This run uses the ASAP7 PDK with modified .lib files. The gates' delay, capacitance and power values were changed, so the results differ from those of the original ASAP7. The other PDK files (.lef, .gds, wire RC) are unchanged.

### config.mk
export PLATFORM = asap7
export DESIGN_NAME = uart_transmitter
export DESIGN_NICKNAME = d
export VERILOG_FILES = /design/src/rtl/awg_pkg.sv /design/src/rtl/sync_fifo.sv /design/src/rtl/uart_transmitter.sv
export SDC_FILE = /design/constraint.sdc
export NUM_CORES = 1
export LEC_CHECK = 0
export BUFFER_PORTS_ARGS = -buffer_cell BUFx2_ASAP7_75t_R
export CORE_MARGIN = 2
export CORE_UTILIZATION = 64
export CORNER = TC
export CTS_BUF_LIST = BUFx8_ASAP7_75t_R
export CTS_CLUSTER_DIAMETER = 30
export DETAILED_ROUTE_END_ITERATION = 10
export GPL_TIMING_DRIVEN = 0
export HOLD_SLACK_MARGIN = 15.0
export PLACE_DENSITY = 0.83
export SLEW_MARGIN = 10
export SYNTH_ARGS = -nofsm -noshare
export SYNTH_HDL_FRONTEND = slang
export SYNTH_SLANG_ARGS = --single-unit
export TC_NLDM_LIB_FILES = /design/modified/asap7sc7p5t_AO_RVT_TT_nldm_211120.lib /design/modified/asap7sc7p5t_INVBUF_RVT_TT_nldm_220122.lib /design/modified/asap7sc7p5t_OA_RVT_TT_nldm_211120.lib /design/modified/asap7sc7p5t_SIMPLE_RVT_TT_nldm_211120.lib /design/modified/asap7sc7p5t_SEQ_RVT_TT_nldm_220123.lib
### constraint.sdc
# times in ps, capacitances in fF
create_clock -name clk -period 610 [get_ports clk]
set_clock_uncertainty 10 [all_clocks]
set_input_delay 183 -clock clk [delete_from_list [all_inputs] [get_ports clk]]
set_output_delay 183 -clock clk [all_outputs]
set_load 2 [all_outputs]
### src/rtl/awg_pkg.sv
`default_nettype none
// ------------------------------------------------------------------
// awg_pkg: types and constants shared by the AWG serial blocks. Rev 1.0
// ------------------------------------------------------------------
package awg_pkg;

   localparam int UART_DATA_BITS            = 8;
   localparam int UART_DEFAULT_CLKS_PER_BIT = 868;

   typedef enum logic [1:0] {
      IDLE  = 2'd0,
      START = 2'd1,
      DATA  = 2'd2,
      STOP  = 2'd3
   } uart_tx_state_t;

endpackage
`default_nettype wire

### src/rtl/sync_fifo.sv
`default_nettype none
// ------------------------------------------------------------------
// sync_fifo: single-clock show-ahead FIFO with wrap-bit pointers. Rev 1.0
// ------------------------------------------------------------------
module sync_fifo #(
   parameter int WIDTH = 8,
   parameter int DEPTH = 8
) (
   input  logic                     clk,
   input  logic                     rst,
   input  logic                     push,
   input  logic                     pop,
   input  logic [WIDTH-1:0]         din,
   output logic [WIDTH-1:0]         dout,
   output logic                     full,
   output logic                     empty,
   output logic [$clog2(DEPTH):0]   level
);

   localparam int AW = $clog2(DEPTH);

   logic [WIDTH-1:0] mem_q [DEPTH];
   logic [AW:0]      wr_ptr_q, wr_ptr_d;
   logic [AW:0]      rd_ptr_q, rd_ptr_d;
   logic             push_ok;
   logic             pop_ok;

   assign push_ok = push && !full;
   assign pop_ok  = pop && !empty;

   always_comb begin
      wr_ptr_d = wr_ptr_q;
      rd_ptr_d = rd_ptr_q;
      if (push_ok) begin
         wr_ptr_d = wr_ptr_q + 1'b1;
      end
      if (pop_ok) begin
         rd_ptr_d = rd_ptr_q + 1'b1;
      end
   end

   always_ff @(posedge clk or negedge rst) begin
      if (!rst) begin
         wr_ptr_q <= '0;
         rd_ptr_q <= '0;
      end else begin
         wr_ptr_q <= wr_ptr_d;
         rd_ptr_q <= rd_ptr_d;
      end
   end

   // Storage needs no reset: the pointers alone decide what is valid.
   always_ff @(posedge clk) begin
      if (push_ok) begin
         mem_q[wr_ptr_q[AW-1:0]] <= din;
      end
   end

   assign empty = (wr_ptr_q == rd_ptr_q);
   assign full  = (wr_ptr_q[AW] != rd_ptr_q[AW]) &&
                  (wr_ptr_q[AW-1:0] == rd_ptr_q[AW-1:0]);
   assign level = wr_ptr_q - rd_ptr_q;
   assign dout  = mem_q[rd_ptr_q[AW-1:0]];

endmodule
`default_nettype wire

### src/rtl/uart_transmitter.sv
`default_nettype none
// ------------------------------------------------------------------
// uart_transmitter: 8N1 serial transmitter fed by a byte FIFO. Rev 1.0
// ------------------------------------------------------------------
module uart_transmitter
   import awg_pkg::*;
#(
   parameter int CLKS_PER_BIT = UART_DEFAULT_CLKS_PER_BIT,
   parameter int FIFO_DEPTH   = 8
) (
   input  logic                          clk,
   input  logic                          rst,
   input  logic [UART_DATA_BITS-1:0]     tx_data,
   input  logic                          tx_valid,
   output logic                          tx_ready,
   output logic                          uart_tx,
   output logic                          busy,
   output logic [$clog2(FIFO_DEPTH):0]   fifo_level
);

   localparam int                CNT_W     = $clog2(CLKS_PER_BIT);
   localparam logic [CNT_W-1:0]  BAUD_LAST = CNT_W'(CLKS_PER_BIT - 1);
   localparam logic [2:0]        BIT_LAST  = 3'(UART_DATA_BITS - 1);

   uart_tx_state_t              state_q, state_d;
   logic [CNT_W-1:0]            baud_q, baud_d;
   logic [2:0]                  bit_q, bit_d;
   logic [UART_DATA_BITS-1:0]   shift_q, shift_d;
   logic                        tx_q, tx_d;

   logic                        fifo_push;
   logic                        fifo_pop;
   logic                        fifo_full;
   logic                        fifo_empty;
   logic [UART_DATA_BITS-1:0]   fifo_dout;
   logic                        baud_done;

   assign fifo_push = tx_valid && !fifo_full;
   assign baud_done = (baud_q == BAUD_LAST);

   sync_fifo #(
      .WIDTH (UART_DATA_BITS),
      .DEPTH (FIFO_DEPTH)
   ) u_fifo (
      .clk   (clk),
      .rst   (rst),
      .push  (fifo_push),
      .pop   (fifo_pop),
      .din   (tx_data),
      .dout  (fifo_dout),
      .full  (fifo_full),
      .empty (fifo_empty),
      .level (fifo_level)
   );

   always_ff @(posedge clk or negedge rst) begin
      if (!rst) begin
         state_q <= IDLE;
      end else begin
         state_q <= state_d;
      end
   end

   always_comb begin
      state_d = state_q;
      case (state_q)
         IDLE:    if (!fifo_empty) state_d = START;
         START:   if (baud_done) state_d = DATA;
         DATA:    if (baud_done && (bit_q == BIT_LAST)) state_d = STOP;
         STOP:    if (baud_done) state_d = fifo_empty ? IDLE : START;
         default: state_d = IDLE;
      endcase
   end

   always_comb begin
      fifo_pop = 1'b0;
      baud_d   = baud_q;
      bit_d    = bit_q;
      shift_d  = shift_q;
      case (state_q)
         IDLE: begin
            baud_d = '0;
            bit_d  = '0;
            if (!fifo_empty) begin
               fifo_pop = 1'b1;
               shift_d  = fifo_dout;
            end
         end
         START: begin
            baud_d = baud_done ? '0 : baud_q + 1'b1;
         end
         DATA: begin
            if (baud_done) begin
               baud_d  = '0;
               bit_d   = bit_q + 3'd1;
               shift_d = {1'b0, shift_q[UART_DATA_BITS-1:1]};
            end else begin
               baud_d = baud_q + 1'b1;
            end
         end
         STOP: begin
            if (baud_done) begin
               baud_d = '0;
               bit_d  = '0;
               // Reload straight from the FIFO so the next start bit follows with no idle gap.
               if (!fifo_empty) begin
                  fifo_pop = 1'b1;
                  shift_d  = fifo_dout;
               end
            end else begin
               baud_d = baud_q + 1'b1;
            end
         end
         default: begin
            baud_d = '0;
            bit_d  = '0;
         end
      endcase

      // Line level is registered from the next state so it changes on the edge that enters it.
      case (state_d)
         START:   tx_d = 1'b0;
         DATA:    tx_d = shift_d[0];
         default: tx_d = 1'b1;
      endcase
   end

   always_ff @(posedge clk or negedge rst) begin
      if (!rst) begin
         baud_q  <= '0;
         bit_q   <= '0;
         shift_q <= '0;
         tx_q    <= 1'b1;
      end else begin
         baud_q  <= baud_d;
         bit_q   <= bit_d;
         shift_q <= shift_d;
         tx_q    <= tx_d;
      end
   end

   assign uart_tx  = tx_q;
   assign tx_ready = !fifo_full;
   assign busy     = (state_q != IDLE) || !fifo_empty;

endmodule
`default_nettype wire

### asap7_excerpts/config.mk
# Excerpt of asap7/config.mk
# A value set with ?= is a default, which the design's own settings replace.
export DONT_USE_CELLS          = *x1p*_ASAP7* *xp*_ASAP7*
export DONT_USE_CELLS          += SDF* ICG*
export IO_PLACER_H             ?= M4
export IO_PLACER_V             ?= M5
export PLACE_DENSITY ?= 0.60
export MIN_ROUTING_LAYER       ?= M2
export MIN_CLK_ROUTING_LAYER   ?= M4
export MAX_ROUTING_LAYER       ?= M7
### asap7_excerpts/tech.lef
# Excerpt of asap7/lef/asap7_tech_1x_201209.lef
LAYER M2
  TYPE ROUTING ;
  DIRECTION HORIZONTAL ;
  WIDTH 0.018 ;
  PITCH 0.045 0.036 ;
END M2
LAYER M3
  TYPE ROUTING ;
  DIRECTION VERTICAL ;
  PITCH 0.036 ;
  WIDTH 0.018 ;
END M3
LAYER M4
  TYPE ROUTING ;
  DIRECTION HORIZONTAL ;
  PITCH 0.048 ;
  WIDTH 0.024 ;
END M4
LAYER M5
  TYPE ROUTING ;
  DIRECTION VERTICAL ;
  PITCH 0.048 ;
  WIDTH 0.024 ;
END M5
LAYER M6
  TYPE ROUTING ;
  DIRECTION HORIZONTAL ;
  PITCH 0.064 ;
  WIDTH 0.032 ;
END M6
LAYER M7
  TYPE ROUTING ;
  DIRECTION VERTICAL ;
  PITCH 0.064 ;
  WIDTH 0.032 ;
  TYPE ROUTING ;
  DIRECTION VERTICAL ;
END M7
# Excerpt of asap7/lef/asap7sc7p5t_28_R_1x_220121a.lef
SITE asap7sc7p5t
  CLASS CORE ;
  SIZE 0.054 BY 0.270 ;
END asap7sc7p5t
### asap7_excerpts/setRC.tcl
# Excerpt of asap7/setRC.tcl
# Resistance in kohm and capacitance in fF, per um of wire. Final timing uses extracted values instead.
set_layer_rc -layer M2 -resistance 4.62311E-02 -capacitance 1.84542E-01
set_layer_rc -layer M3 -resistance 3.63251E-02 -capacitance 1.53955E-01
set_layer_rc -layer M4 -resistance 2.03083E-02 -capacitance 1.89434E-01
set_layer_rc -layer M5 -resistance 1.93005E-02 -capacitance 1.71593E-01
set_layer_rc -layer M6 -resistance 1.18619E-02 -capacitance 1.76146E-01
set_layer_rc -layer M7 -resistance 1.25311E-02 -capacitance 1.47030E-01
set_wire_rc -signal -resistance 3.23151E-02 -capacitance 1.73323E-01
set_wire_rc -clock -resistance 5.13971E-02 -capacitance 1.44549E-01
### asap7_excerpts/modified/cells.lib
/* Modified .lib (not the original ASAP7 values) */
/* Excerpt of the modified library that the flow read. It holds, for a selection of cell families,
   the type with the most instances after synthesis (run 1). It also covers part of the worst setup
   path after layout (run 1). Some of that path's arcs have their delay table, with only the index
   points near the path's slews and loads. Where several tables fit an arc's edges, the slowest sets
   its delay; tables that set no delay on this path are left out. Further tables are examples, with
   their first few index points only. Units and nominal conditions, the same in each file, are given
   once. Other cells, attributes and tables are omitted. */
/* /design/modified/asap7sc7p5t_AO_RVT_TT_nldm_211120.lib (modified) */
library (asap7sc7p5t_AO_RVT_TT_nldm_211120) {
  delay_model : table_lookup;
  capacitive_load_unit (1,ff);
  leakage_power_unit : "1pW";
  time_unit : "1ps";
  voltage_unit : "1V";
  nom_voltage : 0.7;
  lu_table_template (delay_template_7x7_x1) {
    variable_1 : input_net_transition;
    variable_2 : total_output_net_capacitance;
  }
  cell (AO21x1_ASAP7_75t_R) {
    area : 0.08748;
    leakage_power () {
      value : 78.8665;
    }
    pin (Y) {
      direction : output;
      function : "(A1 * A2) + (B)";
      timing () {
        related_pin : "A1";
        timing_sense : positive_unate;
        timing_type : combinational;
        cell_rise (delay_template_7x7_x1) {
          index_1 ("5, 10, 20");
          index_2 ("0.72, 1.44");
          values ( \
            "21.877, 26.171", \
            "23.3307, 27.6225", \
            "26.0009, 30.2973" \
          );
        }
      }
    }
    pin (A1) {
      direction : input;
      capacitance : 0.428139;
      rise_capacitance : 0.428139;
      fall_capacitance : 0.421559;
    }
    pin (A2) {
      direction : input;
      capacitance : 0.438915;
      rise_capacitance : 0.438915;
      fall_capacitance : 0.4386;
    }
    pin (B) {
      direction : input;
      capacitance : 0.439467;
      rise_capacitance : 0.434673;
      fall_capacitance : 0.439467;
    }
  }
}
/* /design/modified/asap7sc7p5t_INVBUF_RVT_TT_nldm_220122.lib (modified) */
library (asap7sc7p5t_INVBUF_RVT_TT_nldm_211120) {
  lu_table_template (delay_template_7x7_x1) {
    variable_1 : input_net_transition;
    variable_2 : total_output_net_capacitance;
  }
  cell (BUFx6f_ASAP7_75t_R) {
    area : 0.1458;
    leakage_power () {
      value : 204.636;
    }
    pin (Y) {
      direction : output;
      function : "A";
      timing () {
        related_pin : "A";
        timing_sense : positive_unate;
        timing_type : combinational;
        cell_rise (delay_template_7x7_x1) {
          index_1 ("10, 20, 40, 80");
          index_2 ("2.88, 5.76");
          values ( \
            "23.8089, 27.3128", \
            "28.602, 32.0917", \
            "35.8299, 39.4265", \
            "45.6856, 49.4509" \
          );
        }
      }
    }
    pin (A) {
      direction : input;
      capacitance : 1.05853;
      rise_capacitance : 1.05749;
      fall_capacitance : 1.05853;
    }
  }
  cell (INVx1_ASAP7_75t_R) {
    area : 0.04374;
    leakage_power () {
      value : 43.9966;
    }
    pin (Y) {
      direction : output;
      function : "!A";
    }
    pin (A) {
      direction : input;
      capacitance : 0.452547;
      rise_capacitance : 0.452547;
      fall_capacitance : 0.452342;
    }
  }
  cell (INVx5_ASAP7_75t_R) {
    area : 0.10206;
    pin (Y) {
      direction : output;
      function : "!A";
      timing () {
        related_pin : "A";
        timing_sense : negative_unate;
        timing_type : combinational;
        cell_fall (delay_template_7x7_x1) {
          index_1 ("5, 10, 20, 40");
          index_2 ("2.88, 5.76");
          values ( \
            "5.23671, 7.13188", \
            "6.70998, 8.77606", \
            "8.7291, 11.5477", \
            "11.3754, 15.3204" \
          );
        }
      }
    }
    pin (A) {
      direction : input;
      capacitance : 2.12247;
      rise_capacitance : 2.12207;
      fall_capacitance : 2.12247;
    }
  }
}
/* /design/modified/asap7sc7p5t_OA_RVT_TT_nldm_211120.lib (modified) */
library (asap7sc7p5t_OA_RVT_TT_nldm_211120) {
  lu_table_template (delay_template_7x7_x1) {
    variable_1 : input_net_transition;
    variable_2 : total_output_net_capacitance;
  }
  power_lut_template (power_template_7x7_x1) {
    variable_1 : input_transition_time;
    variable_2 : total_output_net_capacitance;
  }
  cell (OA21x2_ASAP7_75t_R) {
    area : 0.10206;
    leakage_power () {
      value : 83.5763;
    }
    pin (Y) {
      direction : output;
      function : "(A1 * B) + (A2 * B)";
      timing () {
        related_pin : "A1";
        timing_sense : positive_unate;
        timing_type : combinational;
        cell_rise (delay_template_7x7_x1) {
          index_1 ("5, 10, 20");
          index_2 ("1.44, 2.88, 5.76");
          values ( \
            "20.4039, 23.9713, 30.1632", \
            "21.8751, 25.4401, 31.6243", \
            "25.0772, 28.5881, 34.7832" \
          );
        }
      }
      internal_power () {
        related_pin : "B";
        when : "(!A1 * A2)";
        rise_power (power_template_7x7_x1) {
          index_1 ("5, 10");
          index_2 ("1.44, 2.88");
          values ( \
            "0.120142, 0.125948", \
            "0.117581, 0.123212" \
          );
        }
      }
    }
    pin (A1) {
      direction : input;
      capacitance : 0.393826;
      rise_capacitance : 0.388473;
      fall_capacitance : 0.393826;
    }
    pin (A2) {
      direction : input;
      capacitance : 0.415273;
      rise_capacitance : 0.414586;
      fall_capacitance : 0.415273;
    }
    pin (B) {
      direction : input;
      capacitance : 0.406584;
      rise_capacitance : 0.406584;
      fall_capacitance : 0.401229;
    }
  }
}
/* /design/modified/asap7sc7p5t_SIMPLE_RVT_TT_nldm_211120.lib (modified) */
library (asap7sc7p5t_SIMPLE_RVT_TT_nldm_211120) {
  lu_table_template (delay_template_7x7_x1) {
    variable_1 : input_net_transition;
    variable_2 : total_output_net_capacitance;
  }
  power_lut_template (power_template_7x7_x1) {
    variable_1 : input_transition_time;
    variable_2 : total_output_net_capacitance;
  }
  cell (AND2x4_ASAP7_75t_R) {
    area : 0.1458;
    pin (Y) {
      direction : output;
      function : "(A * B)";
      timing () {
        related_pin : "A";
        timing_sense : positive_unate;
        timing_type : combinational;
        cell_fall (delay_template_7x7_x1) {
          index_1 ("5, 10, 20");
          index_2 ("2.88, 5.76, 11.52");
          values ( \
            "32.4104, 37.5876, 46.4591", \
            "35.3447, 40.5327, 49.407", \
            "41.579, 46.7962, 55.6243" \
          );
        }
      }
    }
    pin (A) {
      direction : input;
      capacitance : 0.73643;
      rise_capacitance : 0.73643;
      fall_capacitance : 0.720101;
    }
    pin (B) {
      direction : input;
      capacitance : 0.71022;
      rise_capacitance : 0.709524;
      fall_capacitance : 0.71022;
    }
  }
  cell (AND3x1_ASAP7_75t_R) {
    area : 0.08748;
    leakage_power () {
      value : 63.4788;
    }
    pin (Y) {
      direction : output;
      function : "(A * B * C)";
    }
    pin (A) {
      direction : input;
      capacitance : 0.424624;
      rise_capacitance : 0.424153;
      fall_capacitance : 0.424624;
    }
    pin (B) {
      direction : input;
      capacitance : 0.398171;
      rise_capacitance : 0.398171;
      fall_capacitance : 0.389593;
    }
    pin (C) {
      direction : input;
      capacitance : 0.397649;
      rise_capacitance : 0.397649;
      fall_capacitance : 0.388279;
    }
  }
  cell (FAx1_ASAP7_75t_R) {
    area : 0.20412;
    leakage_power () {
      value : 114.582;
    }
    pin (CON) {
      direction : output;
      function : "(!A * !B) + (!A * !CI) + (!B * !CI)";
    }
    pin (SN) {
      direction : output;
      function : "(A * B * !CI) + (A * !B * CI) + (!A * B * CI) + (!A * !B * !CI)";
      timing () {
        related_pin : "CON";
        timing_sense : negative_unate;
        timing_type : combinational_rise;
        when : "(!A * !B * CI)";
        cell_rise (delay_template_7x7_x1) {
          index_1 ("40, 80, 160");
          index_2 ("0.72, 1.44");
          values ( \
            "38.6607, 48.5965", \
            "51.0417, 64.9821", \
            "67.7851, 86.3407" \
          );
        }
      }
    }
    pin (A) {
      direction : input;
      capacitance : 1.8635;
      rise_capacitance : 1.85976;
      fall_capacitance : 1.8635;
    }
    pin (B) {
      direction : input;
      capacitance : 2.03664;
      rise_capacitance : 2.03578;
      fall_capacitance : 2.03664;
    }
    pin (CI) {
      direction : input;
      capacitance : 1.52435;
      rise_capacitance : 1.52215;
      fall_capacitance : 1.52435;
    }
  }
  cell (NAND2x1_ASAP7_75t_R) {
    area : 0.08748;
    leakage_power () {
      value : 66.6019;
    }
    pin (Y) {
      direction : output;
      function : "(!A) + (!B)";
      timing () {
        related_pin : "A";
        timing_sense : negative_unate;
        timing_type : combinational;
        cell_rise (delay_template_7x7_x1) {
          index_1 ("5, 10");
          index_2 ("0.72, 1.44");
          values ( \
            "10.0658, 12.9411", \
            "11.7297, 14.6994" \
          );
        }
      }
      internal_power () {
        related_pin : "B";
        rise_power (power_template_7x7_x1) {
          index_1 ("5, 10, 20");
          index_2 ("0.72, 1.44");
          values ( \
            "0.193895, 0.201608", \
            "0.186267, 0.19231", \
            "0.178721, 0.183319" \
          );
        }
      }
    }
    pin (A) {
      direction : input;
      capacitance : 0.940674;
      rise_capacitance : 0.940674;
      fall_capacitance : 0.906272;
    }
    pin (B) {
      direction : input;
      capacitance : 0.940814;
      rise_capacitance : 0.939401;
      fall_capacitance : 0.940814;
    }
  }
  cell (NOR2x1_ASAP7_75t_R) {
    area : 0.08748;
    leakage_power () {
      value : 51.6996;
    }
    pin (Y) {
      direction : output;
      function : "(!A * !B)";
      timing () {
        related_pin : "A";
        timing_sense : negative_unate;
        timing_type : combinational;
        cell_rise (delay_template_7x7_x1) {
          index_1 ("5, 10");
          index_2 ("0.72, 1.44");
          values ( \
            "10.0658, 13.1087", \
            "11.6966, 14.7635" \
          );
        }
      }
    }
    pin (A) {
      direction : input;
      capacitance : 1.0314;
      rise_capacitance : 0.992655;
      fall_capacitance : 1.0314;
    }
    pin (B) {
      direction : input;
      capacitance : 1.0477;
      rise_capacitance : 1.0477;
      fall_capacitance : 1.04515;
    }
  }
  cell (OR3x1_ASAP7_75t_R) {
    area : 0.08748;
    leakage_power () {
      value : 44.4539;
    }
    pin (Y) {
      direction : output;
      function : "(A) + (B) + (C)";
      timing () {
        related_pin : "A";
        timing_sense : positive_unate;
        timing_type : combinational;
        cell_rise (delay_template_7x7_x1) {
          index_1 ("5, 10, 20");
          index_2 ("0.72, 1.44");
          values ( \
            "19.5579, 24.0565", \
            "22.0212, 26.5113", \
            "26.2474, 30.7484" \
          );
        }
      }
    }
    pin (A) {
      direction : input;
      capacitance : 0.526443;
      rise_capacitance : 0.526443;
      fall_capacitance : 0.524577;
    }
    pin (B) {
      direction : input;
      capacitance : 0.492225;
      rise_capacitance : 0.482151;
      fall_capacitance : 0.492225;
    }
    pin (C) {
      direction : input;
      capacitance : 0.49248;
      rise_capacitance : 0.481466;
      fall_capacitance : 0.49248;
    }
  }
  cell (TIEHIx1_ASAP7_75t_R) {
    area : 0.04374;
    leakage_power () {
      value : 0.5261;
    }
    pin (H) {
      direction : output;
      function : "1";
    }
  }
  cell (XNOR2x2_ASAP7_75t_R) {
    area : 0.16038;
    leakage_power () {
      value : 108.807;
    }
    pin (Y) {
      direction : output;
      function : "(A * B) + (!A * !B)";
      timing () {
        related_pin : "A";
        timing_sense : positive_unate;
        timing_type : combinational;
        when : "B";
        cell_rise (delay_template_7x7_x1) {
          index_1 ("5, 10, 20");
          index_2 ("1.44, 2.88, 5.76");
          values ( \
            "27.4832, 32.1214, 40.0867", \
            "28.9323, 33.5699, 41.5367", \
            "31.7538, 36.376, 44.3132" \
          );
        }
      }
    }
    pin (A) {
      direction : input;
      capacitance : 0.953202;
      rise_capacitance : 0.949025;
      fall_capacitance : 0.953202;
    }
    pin (B) {
      direction : input;
      capacitance : 0.921541;
      rise_capacitance : 0.921541;
      fall_capacitance : 0.819055;
    }
  }
}
/* /design/modified/asap7sc7p5t_SEQ_RVT_TT_nldm_220123.lib (modified) */
library (asap7sc7p5t_SEQ_RVT_TT_nldm_220123) {
  lu_table_template (delay_template_7x7) {
    variable_1 : input_net_transition;
    variable_2 : total_output_net_capacitance;
  }
  power_lut_template (passive_power_template_7x1) {
    variable_1 : input_transition_time;
  }
  cell (DFFASRHQNx1_ASAP7_75t_R) {
    area : 0.37908;
    pin (QN) {
      direction : output;
      function : "IQN";
      timing () {
        related_pin : "CLK";
        timing_sense : non_unate;
        timing_type : rising_edge;
        cell_rise (delay_template_7x7) {
          index_1 ("20, 40");
          index_2 ("1.44, 2.88");
          values ( \
            "80.6545, 91.823", \
            "87.9423, 99.1251" \
          );
        }
      }
    }
    pin (CLK) {
      direction : input;
      capacitance : 0.337916;
      rise_capacitance : 0.337916;
      fall_capacitance : 0.3366;
    }
    pin (D) {
      direction : input;
      capacitance : 0.410026;
      rise_capacitance : 0.410026;
      fall_capacitance : 0.407891;
    }
    pin (RESETN) {
      direction : input;
      capacitance : 0.540047;
      rise_capacitance : 0.540047;
      fall_capacitance : 0.538247;
    }
    pin (SETN) {
      direction : input;
      capacitance : 0.787999;
      rise_capacitance : 0.786385;
      fall_capacitance : 0.787999;
    }
    ff (IQN,IQNN) {
      clear : "!SETN";
      clocked_on : "CLK";
      next_state : "!D";
      preset : "!RESETN";
    }
  }
  cell (DFFHQNx1_ASAP7_75t_R) {
    area : 0.2916;
    leakage_power () {
      value : 107.976;
    }
    pin (QN) {
      direction : output;
      function : "IQN";
    }
    pin (CLK) {
      direction : input;
      capacitance : 0.346557;
      rise_capacitance : 0.346361;
      fall_capacitance : 0.346557;
      internal_power () {
        when : "(!D * !QN)";
        fall_power (passive_power_template_7x1) {
          index_1 ("5, 10");
          values ( \
            "0.470546, 0.467732" \
          );
        }
      }
    }
    pin (D) {
      direction : input;
      capacitance : 0.40794;
      rise_capacitance : 0.40794;
      fall_capacitance : 0.405665;
    }
    ff (IQN,IQNN) {
      clocked_on : "CLK";
      next_state : "!D";
    }
  }
}
(results with the modified .lib)
# ---- Use of the excerpt's cells after synthesis (run 1)
# cell count area_um2
set synth_cells_by_type {}
lappend synth_cells_by_type {NAND2x1 105 9.185}
lappend synth_cells_by_type {OA21x2 68 6.940}
lappend synth_cells_by_type {DFFHQNx1 64 18.662}
lappend synth_cells_by_type {INVx1 57 2.493}
lappend synth_cells_by_type {BUFx6f 46 6.707}
lappend synth_cells_by_type {OR3x1 35 3.062}
lappend synth_cells_by_type {DFFASRHQNx1 32 12.131}
lappend synth_cells_by_type {AND3x1 17 1.487}
lappend synth_cells_by_type {AO21x1 8 0.700}
lappend synth_cells_by_type {XNOR2x2 7 1.123}
lappend synth_cells_by_type {NOR2x1 5 0.437}
lappend synth_cells_by_type {FAx1 2 0.408}
lappend synth_cells_by_type {AND2x4 1 0.146}
lappend synth_cells_by_type {TIEHIx1 1 0.044}
lappend synth_cells_by_type {{types not in the excerpt (22)} 143 15.951}
lappend synth_cells_by_type {total 591 79.476}

# ---- Worst setup path after layout (run 1), arc by arc
# With extracted wires. A load is pins plus wire; the timer also models wire resistance, so a delay can differ from the table's value at that load.
dict set report layout_path_start {
  path_kind {register to output}
  launch_clk_at_ps 78.9
}
# cell pins edges wire_delay_in_ps input_slew_ps output_load_fF arc_delay_ps
set layout_path_arcs {}
lappend layout_path_arcs {DFFASRHQNx1 CLK->QN rise->rise 0.0 22.1 1.84 84.5}
lappend layout_path_arcs {BUFx6f A->Y rise->rise 0.1 39.6 3.42 36.2}
lappend layout_path_arcs {INVx5 A->Y rise->fall 0.7 15.4 2.50 7.4}
lappend layout_path_arcs {AND2x4 A->Y fall->fall 0.5 7.5 1.92 32.1}
lappend layout_path_arcs {FAx1 A->CON fall->rise 0.1 16.5 1.76 55.5}
lappend layout_path_arcs {FAx1 CI->CON rise->fall 0.2 98.1 1.05 66.7}
lappend layout_path_arcs {FAx1 CON->SN fall->rise 0.0 78.8 0.62 48.7}
lappend layout_path_arcs {INVx1 A->Y rise->fall 0.1 80.2 0.65 16.2}
lappend layout_path_arcs {BUFx3 A->Y fall->fall 0.0 19.0 2.24 33.1}
dict set report layout_capture {
  t_arrival_ps 461.3
  required_time_ps 417.0
  setup_slack_ps -44.3
}

(results with the modified .lib)
==> metrics.cfg, run 1 <==
[outcome]
status = finished with violations
violations = setup timing

[power_and_ir_drop]
vdd_drop_max_uv = 4530
total_power_w = 0.000803
p_per_area_mw_per_mm2 = 9180
p_leak_nw = 44.6

[die]
core.rowCount = 40
die_area_um2 = 229
die_x_um = 15.1
core-area_um2 = 120
io_pins = 18
start_util_pct = 66.5
die_y_um = 15.1

[logic_synthesis]
syn_area_um2 = 79.5
synth.distinct_cells = 36
yosysTopAreaCell = DFFHQNx1
avgSynthCellArea_um2 = 0.134
post-synth-top-count-cell = NAND2x1
synth_top_area_share_pct = 23.5
synth-seq-cells = 96
synthCells = 591
synthTopCellsByArea = DFFHQNx1, DFFASRHQNx1, NAND2x1
ys_seq_area_share_pct = 38.7
ys.flop_type = DFFHQNx1
yosysWarnings = 1
async_flop_share_pct = 33.3
synth_commonest_cells = NAND2x1, OA21x2, DFFHQNx1

[setup_path]
crit_buf_inv = 4
crit_required_ps = 417
end_kind = output port
crit_type = reg2out
cp_max_fo = 3
crit_slowest_cell = FAx1
crit_chain = BUFx6f > INVx5 > AND2x4 > FAx1 > FAx1 > INVx1 > BUFx3
critPathTopFamily = adder cells
startpoint = u_fifo.rd_ptr_q[0]
r2r-start = u_fifo.wr_ptr_q[1]
cp_common_cell = FAx1
worst_setup_path_start_kind = flop
cpPeakStageDelay_ps = 115
cp_data_arrival_time_ps = 461

[flow_run]
drv_cap = 0

[sta]
fin_setup_tns_ps = -80.2
finalHoldViolations = 0
fmax_mhz = 1530
finalCritPeriodShare_pct = 107
rsz0062_at_grt = yes
drv_slew = 0
setup_ws_ps = -44.3
tightest_slew_ps = 151
setup_viol = 2
period_minus_slack_ps = 654
slew_headroom_pct = 52.7

[final_layout]
syn_to_final_growth_pct = 10.1
drive_gt1_share_pct = 42.3
final_nets = 668
diodes = 0
stdcell_count = 740

[grt]
grt_usage_pct = 7.55
grt_max_degree = 33
grt_pass1_vias = 4703
grt_pass1_wl_um = 2260
grt_overflow = 0
grt-busiest-layer = M2
grt_use_m2_pct = 16.7
grtUsagem3_pct = 16.1
m4_usage_pct = 1.61

[detailed_routing]
drtIter0Drc = 131
drc = 0
ant_nets = 0
via_count = 5003
viasPerCell = 6.76
drt-pass1-iter-count = 4
routedWlPerCell_um = 1.88
routed_wl_um = 1390

[cts]
ctsHoldBuffers = 0
cts_buffers = 9
root_buffer = BUFx8
cts_tree = done
cts.path.max_buffers = 2
clk_latency_ps = 80
htreeDepth = 3
path_clk_slew_ps = 22
cts.sinks = 96

[place]
place.port_buffers = 17
pre_cts_slack_ps = -70.3
dp_cells = 719
gp_congestion = 0.570
hpwlAfterDp_um = 984

[worst_hold_path]
hold_path_class = reg2reg
min_from = u_fifo.wr_ptr_q[3]

==> cell families (layout without fill, tap and decap cells) <==
logic type,after synthesis,after routing,share of synthesized area [%]
simple gates,187,187,21.3
buf+inv,168,206,19.6
other cells,1,32,0.0550
compound gates,123,123,17.0
flops,96,96,38.7
xor+xnor,14,14,2.84
fa+ha+maj,2,2,0.514
==> layout by cell type, fill, tap and decap left out, drive strengths merged, types with 2 or more instances in the layout <==
cell / instances
FA: 2
NAND3: 2
OAI21: 4
OR5: 3
AO21: 8
BUF: 143
AO221: 6
XOR2: 7
OA22: 2
AND2: 9
OA21: 68
INV: 63
OR4: 4
OR2: 4
DFFASRHQN: 32
NOR2: 5
NAND2: 105
DFFHQN: 64
XNOR2: 7
TIEHI: 32
AND3: 17
OA211: 32
OR3: 35
==> report_power, final <==
| group | internal [W] | leakage [nW] | switching, W | total [W] |
|---|---|---|---|---|
| clock | 0.0000743 | 1.53 | 0.0000506 | 0.000125 |
| sequential | 0.000232 | 9.38 | 0.0000458 | 0.000278 |
| combinational | 0.000280 | 33.7 | 0.000120 | 0.000400 |
==> through the flow <==
step                util, %  cell area [um^2]  hold slack (ps)
floorplan                 -              80.8             71.3
global placement       70.6              84.4             73.8
detailed placement     70.6              84.4             74.1
CTS                    73.1              87.5             73.9
global route           73.2              87.5             75.0
finish                 73.2              87.5             73.8
==> per-layer routing <==
metal / up-vias / wire length, um
M2: 2787 / 513
M6: 0 / 0
M5: 0 / 30
M4: 30 / 120
M7: - / 0
M3: 240 / 724
M1: 1946 / -
==> sequential cells by signal (all words and copies together) (netlist names) <==
signal,count
uart_tx,1
shift_q,8
u_fifo.rd_ptr_q,4
state_q,2
u_fifo.wr_ptr_q,4
bit_q,3
baud_q,10
u_fifo.mem_q,64
==> cell type report <==
type | instances | area [um^2]
multi-input cells | 326 | 33.2
inverters | 58 | 2.62
well taps | 80 | 2.33
clock buffers | 11 | 1.92
clock inverters | 5 | 0.292
fillers | 594 | 32.1
tie cells | 32 | 1.40
repair buffers | 23 | 1.91
flip-flops and latches | 96 | 30.8
plain buffers | 109 | 13.0
==> timing repair <==
| item | 4_1_cts | 5_1_grt |
|---|---|---|
| setup buffers | 6 | 0 |
| gates resized for setup | 14 | 1 |
| pin swaps | 3 | 1 |
| endpoints found under the setup margin | 4 | 5 |
==> worst paths after layout <==
check                                      to  slack, ps  cells past startpoint
setup reg to reg           u_fifo.mem_q[6][7]        109                     10
hold reg to reg            u_fifo.wr_ptr_q[3]         74                      1
min in group asynchronous          shift_q[3]        110                      1
max in group asynchronous             uart_tx        397                      1
hold / removal             u_fifo.wr_ptr_q[3]         74                      1
setup / recovery                fifo_level[2]        -44                      7
Power figures use the tool's default switching activity.
==> run 2, diff against run 1 <==
--- a/config.mk
+++ b/config.mk
@@ -7,14 +7,14 @@
 export LEC_CHECK = 0
 export BUFFER_PORTS_ARGS = -buffer_cell BUFx2_ASAP7_75t_R
 export CORE_MARGIN = 2
-export CORE_UTILIZATION = 64
+export CORE_UTILIZATION = 50
 export CORNER = TC
 export CTS_BUF_LIST = BUFx8_ASAP7_75t_R
 export CTS_CLUSTER_DIAMETER = 30
 export DETAILED_ROUTE_END_ITERATION = 10
 export GPL_TIMING_DRIVEN = 0
 export HOLD_SLACK_MARGIN = 15.0
-export PLACE_DENSITY = 0.83
+export PLACE_DENSITY = 0.68
 export SLEW_MARGIN = 10
 export SYNTH_ARGS = -nofsm -noshare
 export SYNTH_HDL_FRONTEND = slang
(results with the modified .lib)
==> run 2 against run 1 <==
The run still ends with setup timing unresolved. Routed wire length grew 4.0%. Cell count is 1.4% higher. Sequential power is essentially flat. Design area fell by 0.18%. Critical path depth unchanged. Sequential share of layout area increased by 0.065 points. Flip-flop and latch count unchanged. Combinational power decreased by 1%. Maximum frequency is 0.27% higher. Worst setup slack better by 1.8 ps. Clock-buffer cell count shrank 2. Critical endpoint unchanged.
==> metrics.cfg, run 2 (synthesis results as in run 1) <==
[detailed_routing]
via_count = 4864  ; was 5003
viasPerCell = 6.49  ; was 6.76
wl_m2_um = 581  ; was 513 um
drtIter0Drc = 112  ; was 131
drt-pass1-iter-count = 4  ; unchanged
drc = 0  ; unchanged
wl_m4_um = 84  ; was 120 um
routedWlPerCell_um = 1.92  ; was 1.88 um
ant_nets = 0  ; unchanged
top_layer_used = M5  ; unchanged
wl_m3_um = 748  ; was 724 um
routed_wl_um = 1440  ; was 1390 um

[place]
pre_cts_slack_ps = -75.3  ; was -70.3 ps
hpwlAfterDp_um = 1020  ; was 984 um
place.port_buffers = 17  ; unchanged
gp_congestion = 0.571  ; was 0.570

[power_and_ir_drop]
p_leak_nw = 44.1  ; was 44.6 nW
total_power_w = 0.000786  ; was 0.000803 W
vdd_drop_max_uv = 1900  ; was 4530 uV
p_per_area_mw_per_mm2 = 9000  ; was 9180 mW/mm^2

[final_layout]
final_common_cell = NAND2x1  ; unchanged
largest_reg_flops = 64  ; unchanged
multiInputGateArea_um2 = 33.2  ; about the same
final_nets = 666  ; was 668
drive_gt1_share_pct = 41.8  ; was 42.3%
diodes = 0  ; unchanged
n_fill_cell = 831  ; was 594
syn_to_final_growth_pct = 9.87  ; was 10.1%
final_cell_mix = NAND2x1, OA21x2, DFFHQNx1  ; unchanged
final-seq-area_um2 = 30.8  ; unchanged

[grt]
grt_max_degree = 33  ; unchanged
grt_pass1_vias = 4599  ; was 4703
grt_overflow = 0  ; unchanged
grt_usage_pct = 6.44  ; was 7.55%
grt_pass1_wl_um = 2300  ; was 2260 um

[die]
core.rowCount = 46  ; was 40
start_util_pct = 51.1  ; was 66.5%
die_y_um = 16.6  ; was 15.1 um
core-area_um2 = 156  ; was 120 um^2
io_pins = 18  ; unchanged
die_x_um = 16.6  ; was 15.1 um
die_area_um2 = 276  ; was 229 um^2

[setup_path]
worstRegToRegCells = 10  ; unchanged
startpoint = u_fifo.rd_ptr_q[0]  ; unchanged
cp_data_arrival_time_ps = 460  ; was 461 ps
worst_r2r_endpoint = u_fifo.mem_q[2][7]  ; was u_fifo.mem_q[6][7]
crit_required_ps = 417  ; about the same
r2r-start = u_fifo.wr_ptr_q[1]  ; unchanged
cp_max_fo = 2  ; was 3
worst_setup_path_start_kind = flop  ; unchanged
crit_type = reg2out  ; unchanged
cp-endpoint = fifo_level[2]  ; unchanged
end_kind = output port  ; unchanged
rrSetupSlack_ps = 112  ; was 109 ps

[sta]
drv_slew = 0  ; unchanged
period_minus_slack_ps = 653  ; was 654 ps
slew_headroom_pct = 48.9  ; was 52.7%
fin_setup_tns_ps = -89.8  ; was -80.2 ps
setup_ws_ps = -42.5  ; was -44.3 ps
finalHoldViolations = 0  ; unchanged
fmax_mhz = 1530  ; about the same
rsz0062_at_grt = yes  ; unchanged
holdWs_ps = 75.0  ; was 73.8 ps
tightest_slew_ps = 163  ; was 151 ps
finalCritPeriodShare_pct = 107  ; about the same
setup_viol = 3  ; was 2

[outcome]
status = finished with violations  ; unchanged
violations = setup timing  ; unchanged

[worst_hold_path]
whs_path_depth = 1  ; unchanged
hold_path_class = reg2reg  ; unchanged

[cts]
cts_tree = done  ; unchanged
ctsHoldBuffers = 0  ; unchanged
clk_latency_ps = 80  ; about the same
root_buffer = BUFx8  ; unchanged
cts_buffers = 9  ; unchanged
cts.sinks = 96  ; unchanged
path_clk_slew_ps = 23  ; was 22 ps
htreeDepth = 3  ; unchanged
cts.path.max_buffers = 2  ; unchanged

[flow_run]
drv_cap = 0  ; unchanged

[run 2: what timing repair did]
item	in CTS	in global routing
setup buffers	4	0
endpoints found under the setup margin	4	4
pin swaps	3	2
gates resized for setup	13	0
[run 2: worst min path at each step]
stage	slack [ps]	to	from
detailed placement	76	u_fifo.wr_ptr_q[3]	u_fifo.wr_ptr_q[3]
global route	78	u_fifo.wr_ptr_q[3]	u_fifo.wr_ptr_q[3]
finish	75	u_fifo.wr_ptr_q[3]	u_fifo.wr_ptr_q[3]
global placement	74	u_fifo.wr_ptr_q[3]	u_fifo.wr_ptr_q[3]
CTS	75	u_fifo.wr_ptr_q[3]	u_fifo.wr_ptr_q[3]
floorplan	71	u_fifo.wr_ptr_q[3]	u_fifo.wr_ptr_q[3]
[run 2: final cells by class]
type                    count  area share, %
inverters                  58           3.02
clock inverters             7          0.468
plain buffers             109           14.9
repair buffers             21           1.92
multi-input cells         326           38.0
clock buffers               9           1.80
flip-flops and latches     96           35.3
well taps                  92           3.07
tie cells                  32           1.60
[run 2: worst max-delay path: stages, from the launching register on]
cell and delay (ps):
DFFASRHQNx1 87, BUFx6f 38, INVx6 8, AND2x4 32, FAx1 53, FAx1 112
INVx1 15, BUFx3 32
[run 2: report_power, final]
group          total [W]  internal [W]  switching (W)
registers       0.000278      0.000232      0.0000453
logic           0.000395      0.000279       0.000116
clock network   0.000114     0.0000623      0.0000514
[run 2: routing by layer]
layer  global-route usage (%)  up-vias
M1                          -     1943
M2                       14.2     2707
M3                       13.8      191
M4                       1.14       23
M5                       1.69        0
M6                          0        0
M7                          0        -
[run 2: through the flow]
step | utilization, % | cells | area, um^2
after CTS | 56.1 | 750 | 87.3
after detailed placement | 54.5 | 731 | 84.8
final | 56.1 | 750 | 87.3
after global placement | 54.5 | 731 | 84.8
after global routing | 56.1 | 750 | 87.3
after floorplan | - | 622 | 80.8
==> run 3, diff against run 2 <==
--- a/config.mk
+++ b/config.mk
@@ -7,14 +7,13 @@
 export LEC_CHECK = 0
 export BUFFER_PORTS_ARGS = -buffer_cell BUFx2_ASAP7_75t_R
 export CORE_MARGIN = 2
-export CORE_UTILIZATION = 50
+export CORE_UTILIZATION = 30
 export CORNER = TC
 export CTS_BUF_LIST = BUFx8_ASAP7_75t_R
 export CTS_CLUSTER_DIAMETER = 30
 export DETAILED_ROUTE_END_ITERATION = 10
-export GPL_TIMING_DRIVEN = 0
 export HOLD_SLACK_MARGIN = 15.0
-export PLACE_DENSITY = 0.68
+export PLACE_DENSITY = 0.46
 export SLEW_MARGIN = 10
 export SYNTH_ARGS = -nofsm -noshare
 export SYNTH_HDL_FRONTEND = slang
==> constraint.sdc (replaced) <==
# times in ps, capacitances in fF
create_clock -name clk -period 610 [get_ports clk]
set_clock_uncertainty 10 [all_clocks]
set_input_delay 183 -clock clk [delete_from_list [all_inputs] [get_ports clk]]
set_output_delay 183 -clock clk [all_outputs]
set_load 5 [all_outputs]
(results with the modified .lib)
==> run 3 against run 2 <==
The flow still finishes with violations (setup timing). Routed wire length is 7.6% lower. Critical endpoint unchanged. Die area is 49% higher. Largest power group is now registers. Utilization is 26 points lower. Clock power is 9% higher. Sequential share of layout area is 4.7 points higher. Register-to-register slack better by 17 ps. Clock-buffer cell count stayed put. Worst setup slack better by 30 ps. First-iteration DRC count is 9.8% lower. Global-route usage is 2.4 points lower. Non-clock buffer count is 95 lower. Maximum frequency is 4.8% higher.
==> metrics.cfg, run 3 (synthesis results as in run 1) <==
[outcome]
status = finished with violations  ; unchanged
violations = setup timing  ; unchanged

[setup_path]
worstRegToRegCells = 7  ; was 10
cp-endpoint = fifo_level[2]  ; unchanged
rrSetupSlack_ps = 129  ; was 112 ps
end_kind = output port  ; unchanged
worst_r2r_endpoint = u_fifo.mem_q[7][3]  ; was u_fifo.mem_q[2][7]
crit_type = reg2out  ; unchanged
r2r-start = u_fifo.wr_ptr_q[1]  ; unchanged
worst_setup_path_start_kind = flop  ; unchanged
startpoint = u_fifo.rd_ptr_q[0]  ; unchanged
cp_data_arrival_time_ps = 430  ; was 460 ps
crit_required_ps = 417  ; about the same
cp_max_fo = 2  ; unchanged

[final_layout]
diodes = 0  ; unchanged
largest_reg_flops = 64  ; unchanged
stdcell_count = 681  ; was 750
final_nets = 571  ; was 666
drive_gt1_share_pct = 32.3  ; was 41.8%
syn_to_final_growth_pct = -2.94  ; was 9.87%
post-route-util_pct = 29.9  ; was 56.1%
n_fill_cell = 1146  ; was 831
final_cell_mix = NAND2x1, OA21x2, DFFHQNx1  ; unchanged
final_common_cell = NAND2x1  ; unchanged

[cts]
cts.sinks = 96  ; unchanged
root_buffer = BUFx8  ; unchanged
cts_tree = done  ; unchanged
cts_buffers = 9  ; unchanged
path_clk_slew_ps = 26  ; was 23 ps
ctsHoldBuffers = 0  ; unchanged
clk_latency_ps = 82  ; was 80 ps
htreeDepth = 3  ; unchanged
cts.path.max_buffers = 2  ; unchanged

[sta]
finalCritPeriodShare_pct = 102  ; was 107%
drv_slew = 0  ; unchanged
holdWs_ps = 64.7  ; was 75.0 ps
rsz0062_at_grt = yes  ; unchanged
tightest_slew_ps = 186  ; was 163 ps
setup_ws_ps = -12.6  ; was -42.5 ps
setup_viol = 2  ; was 3
period_minus_slack_ps = 623  ; was 653 ps
fmax_mhz = 1610  ; was 1530 MHz
finalHoldViolations = 0  ; unchanged
slew_headroom_pct = 42.0  ; was 48.9%

[power_and_ir_drop]
p_leak_nw = 33.5  ; was 44.1 nW
total_power_w = 0.000630  ; was 0.000786 W
p_switching_w = 0.000199  ; was 0.000212 W
p_seq_share_pct = 44.0  ; was 35.3%
vdd_drop_max_uv = 1840  ; was 1900 uV
p_per_area_mw_per_mm2 = 8160  ; was 9000 mW/mm^2
clkPwrFrac_pct = 19.7  ; was 14.5%
p_int_w = 0.000431  ; was 0.000574 W
swShare_pct = 31.6  ; was 27.0%
p_comb_share_pct = 36.3  ; was 50.2%

[detailed_routing]
via_count = 4334  ; was 4864
drc = 0  ; unchanged
routedWlPerCell_um = 1.96  ; was 1.92 um
drtIter0Drc = 101  ; was 112
ant_nets = 0  ; unchanged
drt-pass1-iter-count = 3  ; was 4
routed_wl_um = 1330  ; was 1440 um
viasPerCell = 6.36  ; was 6.49

[die]
core.rowCount = 59  ; was 46
start_util_pct = 30.8  ; was 51.1%
core-area_um2 = 258  ; was 156 um^2
die_area_um2 = 411  ; was 276 um^2
die_y_um = 20.3  ; was 16.6 um
io_pins = 18  ; unchanged
die_x_um = 20.3  ; was 16.6 um

[worst_hold_path]
min_from = u_fifo.mem_q[7][4]  ; was u_fifo.wr_ptr_q[3]
hold_path_class = reg2reg  ; unchanged

[grt]
grt_pass1_vias = 4026  ; was 4599
grt_usage_pct = 4.04  ; was 6.44%
grt_use_m2_pct = 9.40  ; was 14.2%
grtUsagem3_pct = 7.94  ; was 13.8%
m4_usage_pct = 1.40  ; was 1.14%
grt_max_degree = 49  ; was 33
grt_overflow = 0  ; unchanged
grt_pass1_wl_um = 2120  ; was 2300 um
grt-busiest-layer = M2  ; unchanged

[flow_run]
drv_cap = 0  ; unchanged

[place]
dp_cells = 661  ; was 731
pre_cts_slack_ps = 35.2  ; was -75.3 ps
place.port_buffers = 17  ; unchanged
hpwlAfterDp_um = 873  ; was 1020 um
gp_congestion = 0.508  ; was 0.571

==> run 3: cell types whose count changed in the layout (fill, tap and decap cells not counted), sizes merged <==
| cell | change |
|---|---|
| CKINVDC | +2 |
| BUF | -95 |
| INV | -2 |
==> run 3: cell type report <==
| cell class | count | area (um^2) | share of cell area, % |
|---|---|---|---|
| inverter | 58 | 2.57 | 3.33 |
| multi-input combinational | 326 | 33.2 | 43.1 |
| timing repair buffer | 35 | 3.11 | 4.03 |
| clock buffer | 9 | 1.57 | 2.04 |
| tap | 118 | 3.44 | 4.46 |
| clock inverter | 7 | 1.05 | 1.36 |
| sequential | 96 | 30.8 | 39.9 |
| tie | 32 | 1.40 | 1.81 |
==> run 3: metrics by stage <==
step                      area [um^2]  TNS [ps]
after floorplan                  80.9         0
after global placement           73.8         0
after detailed placement         73.8         0
after CTS                        77.0     -26.1
after global routing             77.1     -60.0
final                            77.1     -20.0
==> run 3: layer usage <==
metal  routed length, um  vias to the layer above
M6                     0                        0
M1                     -                     1752
M4                    60                       24
M2                   594                     2436
M3                   648                      122
M5                    30                        0
M7                     0                        -
==> run 3: worst max-delay path: stages, from the launching register on <==
cell         delay [ps]
DFFASRHQNx1          88
INVx2                15
AND2x4               34
FAx1                 44
FAx1                112
INVx1                21
BUFx6f               33
==> run 3: worst min-delay path by stage <==
| stage | slack, ps | to | cells past startpoint |
|---|---|---|---|
| after CTS | 65 | u_fifo.mem_q[7][6] | 2 |
| after detailed placement | 65 | u_fifo.mem_q[7][6] | 2 |
| after floorplan | 71 | u_fifo.wr_ptr_q[3] | 1 |
| after global routing | 66 | u_fifo.mem_q[3][1] | 2 |
| final | 65 | u_fifo.mem_q[7][4] | 2 |
| after global placement | 65 | u_fifo.mem_q[6][5] | 2 |
==> run 3: power groups by stage <==
| stage | sequential, W | combinational (W) | clock (W) |
|---|---|---|---|
| 6_report | 0.000277 | 0.000229 | 0.000124 |
| 5_1_grt | 0.000282 | 0.000243 | 0.000132 |
| 4_1_cts | 0.000278 | 0.000230 | 0.000127 |
| 3_5_place_dp | 0.000283 | 0.000218 | 0 |
| 3_3_place_gp | 0.000283 | 0.000217 | 0 |
| 2_1_floorplan | 0.000280 | 0.000363 | 0 |
==> run 3: timing repair <==
| action | in CTS | in global routing |
|---|---|---|
| gates resized for setup | 10 | 3 |
| endpoints found under the hold margin | 0 | 0 |
| setup buffers | 3 | 2 |
| pin swaps | 3 | 3 |
| setup endpoints to repair | 4 | 4 |
